## src/rtl/idft8_stream_pkg.sv

```systemverilog
// idft8_stream_pkg: shared types, twiddle tables and sample-format helpers for the 8-point IDFT
package idft8_stream_pkg;

    typedef enum logic [1:0] {
        ST_LOAD,
        ST_COMPUTE,
        ST_UNLOAD
    } state_t;

    // Packed sample layout: {re[7:4], im[3:0]}, both signed 4-bit
    localparam int RE_MSB = 7;
    localparam int RE_LSB = 4;
    localparam int IM_MSB = 3;
    localparam int IM_LSB = 0;

    // Conjugate twiddles W8^-k in Q4, k = 0..3
    localparam int TW_W = 6;
    localparam logic signed [TW_W-1:0] TW_RE [4] = '{6'sd16, 6'sd11, 6'sd0, -6'sd11};
    localparam logic signed [TW_W-1:0] TW_IM [4] = '{6'sd0, 6'sd11, 6'sd16, 6'sd11};

    function automatic logic [2:0] rev3(input logic [2:0] k);
        return {k[0], k[1], k[2]};
    endfunction

endpackage

```

## src/rtl/idft8_butterfly.sv

```systemverilog
// idft8_butterfly: combinational radix-2 butterfly, y0 = a + b*w, y1 = a - b*w
//   a_re/a_im, b_re/b_im : CW-bit signed operands
//   w_re/w_im            : Q4 twiddle
//   y0_*/y1_*            : CW-bit results (wrap at CW bits, no scaling)
module idft8_butterfly
    import idft8_stream_pkg::*;
#(
    parameter int CW = 10
) (
    input  logic signed [CW-1:0]   a_re,
    input  logic signed [CW-1:0]   a_im,
    input  logic signed [CW-1:0]   b_re,
    input  logic signed [CW-1:0]   b_im,
    input  logic signed [TW_W-1:0] w_re,
    input  logic signed [TW_W-1:0] w_im,
    output logic signed [CW-1:0]   y0_re,
    output logic signed [CW-1:0]   y0_im,
    output logic signed [CW-1:0]   y1_re,
    output logic signed [CW-1:0]   y1_im
);

    localparam int PW = CW + TW_W + 1;
    localparam logic signed [PW-1:0] RND = PW'(8);

    logic signed [PW-1:0] br, bi, wr, wi, p_re, p_im;
    logic signed [CW-1:0] t_re, t_im;

    always_comb begin
        br    = PW'(b_re);
        bi    = PW'(b_im);
        wr    = PW'(w_re);
        wi    = PW'(w_im);
        // Q4 product with round-half-up before dropping the fraction
        p_re  = br * wr - bi * wi + RND;
        p_im  = br * wi + bi * wr + RND;
        t_re  = CW'(p_re >>> 4);
        t_im  = CW'(p_im >>> 4);
        y0_re = a_re + t_re;
        y0_im = a_im + t_im;
        y1_re = a_re - t_re;
        y1_im = a_im - t_im;
    end

endmodule

```

## src/rtl/idft8_stream.sv

```systemverilog
// idft8_stream: streaming 8-point inverse DFT (load 8 samples, 12 butterflies, unload 8 samples)
//   clk, rst_n          : clock, synchronous active-low reset
//   in_data/in_valid/in_ready    : frequency-domain input stream {re[7:4], im[3:0]}
//   out_data/out_valid/out_ready : time-domain output stream, same packing
//   busy                : high while computing or unloading
module idft8_stream
    import idft8_stream_pkg::*;
#(
    parameter int CW = 10
) (
    input  logic       clk,
    input  logic       rst_n,
    input  logic [7:0] in_data,
    input  logic       in_valid,
    output logic       in_ready,
    output logic [7:0] out_data,
    output logic       out_valid,
    input  logic       out_ready,
    output logic       busy
);

    localparam logic signed [CW:0] HALF = (CW+1)'(4);
    localparam logic signed [CW:0] MAXV = (CW+1)'(7);
    localparam logic signed [CW:0] MINV = -(CW+1)'(8);

    state_t state_q, state_d;
    logic [2:0] in_cnt_q, in_cnt_d;
    logic [3:0] bf_q, bf_d;
    logic [2:0] out_cnt_q, out_cnt_d;
    logic signed [CW-1:0] re_q [8];
    logic signed [CW-1:0] re_d [8];
    logic signed [CW-1:0] im_q [8];
    logic signed [CW-1:0] im_d [8];

    logic [1:0] stage, j, tw_idx;
    logic [2:0] a_idx, b_idx;
    logic signed [CW-1:0] y0_re, y0_im, y1_re, y1_im;

    // Final 1/8 scaling with round-half-up, saturated to signed 4-bit
    function automatic logic [3:0] to_q(input logic signed [CW-1:0] v);
        logic signed [CW:0] r;
        r = ((CW+1)'(v) + HALF) >>> 3;
        return r > MAXV ? 4'h7 : r < MINV ? 4'h8 : r[3:0];
    endfunction

    // Butterfly bf_q = {stage, j}: in-place DIT addressing on bit-reversed input
    always_comb begin
        stage  = bf_q[3:2];
        j      = bf_q[1:0];
        a_idx  = stage == 2'd0 ? {j, 1'b0} : stage == 2'd1 ? {j[1], 1'b0, j[0]} : {1'b0, j};
        b_idx  = a_idx | (3'd1 << stage);
        tw_idx = stage == 2'd0 ? 2'd0 : stage == 2'd1 ? {j[0], 1'b0} : j;
    end

    idft8_butterfly #(.CW(CW)) u_bf (
        .a_re  (re_q[a_idx]),
        .a_im  (im_q[a_idx]),
        .b_re  (re_q[b_idx]),
        .b_im  (im_q[b_idx]),
        .w_re  (TW_RE[tw_idx]),
        .w_im  (TW_IM[tw_idx]),
        .y0_re (y0_re),
        .y0_im (y0_im),
        .y1_re (y1_re),
        .y1_im (y1_im)
    );

    always_comb begin
        state_d   = state_q;
        in_cnt_d  = in_cnt_q;
        bf_d      = bf_q;
        out_cnt_d = out_cnt_q;
        re_d      = re_q;
        im_d      = im_q;
        case (state_q)
            ST_LOAD: begin
                if (in_valid) begin
                    re_d[rev3(in_cnt_q)] = CW'($signed(in_data[RE_MSB:RE_LSB]));
                    im_d[rev3(in_cnt_q)] = CW'($signed(in_data[IM_MSB:IM_LSB]));
                    in_cnt_d = in_cnt_q + 3'd1;
                    state_d  = in_cnt_q == 3'd7 ? ST_COMPUTE : ST_LOAD;
                end
            end
            ST_COMPUTE: begin
                re_d[a_idx] = y0_re;
                im_d[a_idx] = y0_im;
                re_d[b_idx] = y1_re;
                im_d[b_idx] = y1_im;
                bf_d    = bf_q == 4'd11 ? 4'd0 : bf_q + 4'd1;
                state_d = bf_q == 4'd11 ? ST_UNLOAD : ST_COMPUTE;
            end
            ST_UNLOAD: begin
                if (out_ready) begin
                    out_cnt_d = out_cnt_q + 3'd1;
                    state_d   = out_cnt_q == 3'd7 ? ST_LOAD : ST_UNLOAD;
                end
            end
            default: state_d = ST_LOAD;
        endcase
    end

    always_ff @(posedge clk) begin
        if (!rst_n) begin
            state_q   <= ST_LOAD;
            in_cnt_q  <= '0;
            bf_q      <= '0;
            out_cnt_q <= '0;
        end else begin
            state_q   <= state_d;
            in_cnt_q  <= in_cnt_d;
            bf_q      <= bf_d;
            out_cnt_q <= out_cnt_d;
        end
    end

    // Sample memory needs no reset: a frame is always fully loaded before use
    always_ff @(posedge clk) begin
        re_q <= re_d;
        im_q <= im_d;
    end

    always_comb begin
        in_ready  = state_q == ST_LOAD;
        out_valid = state_q == ST_UNLOAD;
        busy      = state_q != ST_LOAD;
        out_data  = out_valid ? {to_q(re_q[out_cnt_q]), to_q(im_q[out_cnt_q])} : 8'h00;
    end

endmodule
```

## config.mk

```make
export PLATFORM = asap7
export DESIGN_NAME = idft8_stream
export DESIGN_NICKNAME = d
export VERILOG_FILES = /design/src/rtl/idft8_stream_pkg.sv /design/src/rtl/idft8_butterfly.sv /design/src/rtl/idft8_stream.sv
export SDC_FILE = /design/constraint.sdc
export NUM_CORES = 1
export LEC_CHECK = 0
export BUFFER_PORTS_ARGS = -buffer_cell BUFx2_ASAP7_75t_R
export CORE_MARGIN = 1
export CORE_UTILIZATION = 56
export CORNER = TC
export CTS_CLUSTER_DIAMETER = 15
export DETAILED_ROUTE_END_ITERATION = 10
export HOLD_SLACK_MARGIN = 2.0
export PLACE_DENSITY = 0.74
export SETUP_SLACK_MARGIN = 2.0
export SLEW_MARGIN = 20
export SYNTH_ARGS = -nofsm -noshare
export SYNTH_HDL_FRONTEND = slang
export SYNTH_SLANG_ARGS = --single-unit
```

## constraint.sdc

```tcl
# times in ps, capacitances in fF
create_clock -name clk -period 3000 [get_ports clk]
set_input_delay 0 -clock clk [delete_from_list [all_inputs] [get_ports clk]]
set_output_delay 0 -clock clk [all_outputs]
set_load 2 [all_outputs]
```

==> metrics.md <==
| Metric | Value |
|---|---|
| Status | `complete, no violations` |
| Initial Util | `56.8%` |
| Share of layout cells above drive strength 1 | `34.5%` |
| First-pass GRT wire length | `13,200 microns` |
| Max-Slew Margin vs Limit | `14.6%` |
| Post-synth ARST share | `0%` |
| Main area contributors after synthesis | `DFFHQNx1 (17%), FAx1 (7.7%), AO21x1 (7.1%)` |
| Vias per cell | `9.72` |
| Gr ovfl total | `0` |
| Crit path DAT | `1572 ps` |
| Core Region | `519 sq um` |
| Number of port buffers | `22` |
| # clock sinks | `172` |
| Switching portion of total power | `51.1%` |
| Tightest Hold Check Type | `input port to flip-flop` |
| Die Span Y | `25.0 microns` |
| Cts bufs inserted | `17` |
| Worst VDD drop | `4100 uV` |
| Minimum clock period after layout | `1507 ps` |
| DRT Wirelength | `9230 microns` |
| Nets | `2,593` |
| CP max stage delay | `176 ps` |
| Vias in the first global route | `22,200` |
| Maxcap violations | `0` |
| Synth Flop Type | `DFFHQNx1` |
| FMAX | `664 MHz` |
| CTS max path bufs | `2` |
| Final Skew | `8.76 ps` |
| Most frequent cell after synthesis | `INVx1` |
| Power per cell area | `3040 mW/mm^2` |
| Post-CTS Setup Bufs | `0` |
| RSZ-0062 raised after global routing | `false` |
| CP Capture Type | `flip-flop` |
| Synth cell types | `53` |
| # resized after CTS | `0` |
| Synth Warn # | `1` |
| Most frequent cells after synthesis | `INVx1 (322), AO21x1 (241), OA21x2 (196), DFFHQNx1 (172), NAND2x1 (172)` |
| Pin slew with the least headroom to its limit | `273 ps` |
| WL per Instance | `3.48 microns` |
| Mean post-synth cell area | `0.116 sq um` |
| Fin Setup TNS | `0 ps` |
| Htree depth | `4` |
| Gate Count Post-Synth | `2,555` |
| Diode count | `0` |
| Final Power | `0.914 mW` |
| P_sw | `0.467 mW` |
| Xor/xnor cell area share of the yosys netlist | `8.38%` |
| Leakage power | `275 nW` |
| Syn nets | `2,678` |
| Final Hold Fails | `0` |
| Clock transition at path regs | `15 ps` |
| Cell taking the most area after synthesis | `DFFHQNx1` |
| Yosys reg bits | `172` |
| Final HPWL DP | `6730 microns` |
| Simple-gate area share of the yosys netlist | `20.4%` |
| Final setup violation count | `0` |
| Drt first-iter violations | `939` |
| Clock power share | `9.6%` |
| Root Driver | `BUFx8` |
| Cell Area, Synth | `295 sq um` |
| Gpl congestion | `0.684` |
| Slowest-stage cell, CP | `FAx1` |
| Startpoint types | `flip-flop` |
| Compound-Gate Fraction of Synth Area | `35.3%` |
| Final worst path period share | `50.2%` |
| Std cell rows | `84` |
| Die area | `623 sq um` |
| Critical Path Start | `bf_q[1]` |
| Detailed-route DRC error count | `0` |
| CTS tree | `built` |
| Int Pwr | `0.446 mW` |
| GR Util All Layers | `17.4%` |
| Flop pwr share | `12.4%` |
| Hold buffer count at cts | `27` |
| Hold path start | `in_data[2]` |
| Critical setup path kind | `flip-flop to flip-flop` |
| R2R Setup Slk | `1493 ps` |
| Seq/Total Area, Yosys | `17.0%` |
| Slew Limit Fails | `0` |
| Cell mode on critical path | `FAx1` |
| Adder-cell share of the synthesized area | `9.59%` |
| Post-DRT Antenna Nets | `0` |
| Max FO, Critical Path | `67` |
| Main combinational cell family by area after synthesis | `compound AO/OA/AOI/OAI gates` |
| Crit-path leading delay family | `adder cells` |
| Via count | `25,800` |
| Clk Latency, worst-skew pair | `84 ps` |
| Die width | `25.0 microns` |
| Post-synth top area share | `17.0%` |
| Worst R2R Start | `bf_q[1]` |
| Combinational cell fraction of total power | `78.1%` |
| Largest net degree at the start of global routing | `71` |
| Ports | `23` |
| Drt pass-1 iters | `4` |
| WP data required | `3066 ps` |
| Area Overhead vs Synth | `1.82%` |
| Critical path buffers and inverters | `3` |
==> per-layer routing <==
metal | track usage, % | vias up | wire, microns
M7 | 0 | - | 0
M6 | 0.111 | 0 | 31
M5 | 4.17 | 34 | 348
M4 | 7.77 | 365 | 1770
M3 | 35.8 | 2960 | 4440
M2 | 37.2 | 13800 | 2640
M1 | - | 8618 | -
==> final cells by class <==
cell class	instances	area, sq um
Timing Repair Buffer	70	5.47
Clock inverter	8	0.714
Clock buffer	24	7.49
Inverter	323	14.2
Multi-Input combinational cell	1886	218
Tap cell	168	4.90
Fill cell	2710	219
Sequential cell	172	50.2
==> state kept, by name (all words and copies together), names as in the netlist <==
| signal | cells |
|---|---|
| state_q | 2 |
| bf_q | 4 |
| in_cnt_q | 3 |
| im_q | 80 |
| re_q | 80 |
| out_cnt_q | 3 |
==> power by group through the flow <==
| stage | Clock, mW | Sequential [mW] | Combinational [mW] |
|---|---|---|---|
| CTS | 0.0863 | 0.113 | 0.701 |
| floorplan | 0 | 0.111 | 0.610 |
| global placement | 0 | 0.114 | 0.689 |
| global route | 0.0884 | 0.114 | 0.730 |
| finish | 0.0873 | 0.113 | 0.713 |
| detailed placement | 0 | 0.114 | 0.696 |
==> through the flow <==
stage	std cells	setup slack, ps	hold slack, ps	instance area, sq um	util [%]
after floorplan	2555	1697	0.461	295	-
after global placement	2592	1562	42.6	290	55.9
after detailed placement	2592	1537	42.0	290	55.9
after CTS	2651	1533	2.90	301	57.9
after global routing	2651	1449	5.04	301	57.9
final	2651	1493	5.36	301	57.9
==> worst min-delay path, stage by stage <==
cell and delay, ps:
BUFx2 15, BUFx2 22, AO32x1 21, AO21x1 17, OA21x2 22
==> placed cells by master, fill, tap and decap left out, types with 4 or more instances in the layout <==
cell and instances:
AOI21x1 44, DFFHQNx1 168, INVx1 321, OA22x2 16, BUFx3 20, OAI21x1 35
AOI22x1 68, OR3x1 78, MAJx2 43, OR2x2 55, AO21x1 241, OA211x2 103
XNOR2x2 106, AOI211x1 7, BUFx16f 16, OAI22x1 9, XOR2x2 45, NAND3x1 7
NOR2x1 52, BUFx24 4, AND3x1 128, AO221x1 71, AND4x1 11, AO22x1 10
FAx1 111, OR4x1 17, AO32x1 65, NAND2x1 172, AO222x2 5, INVx3 4
AND2x2 132, BUFx2 49, OA222x2 24, OA21x2 196
==> cell families (layout without fill, tap and decap cells) <==
kind of cell             after synthesis  after routing
flip-flops                           172            172
AO/OA/AOI/OAI                        909            909
buffers and inverters                497            425
adder cells (fa/ha/maj)              154            154
XOR/XNOR                             154            154
AND/OR/NAND/NOR                      669            669
==> final timing paths <==
check / endpoint / cells after the start
max reg2reg: im_q[57] / 26
max: im_q[57] / 26
min reg2reg: re_q[33] / 1
min: im_q[52] / 5
(Power assumes the default switching activity.)
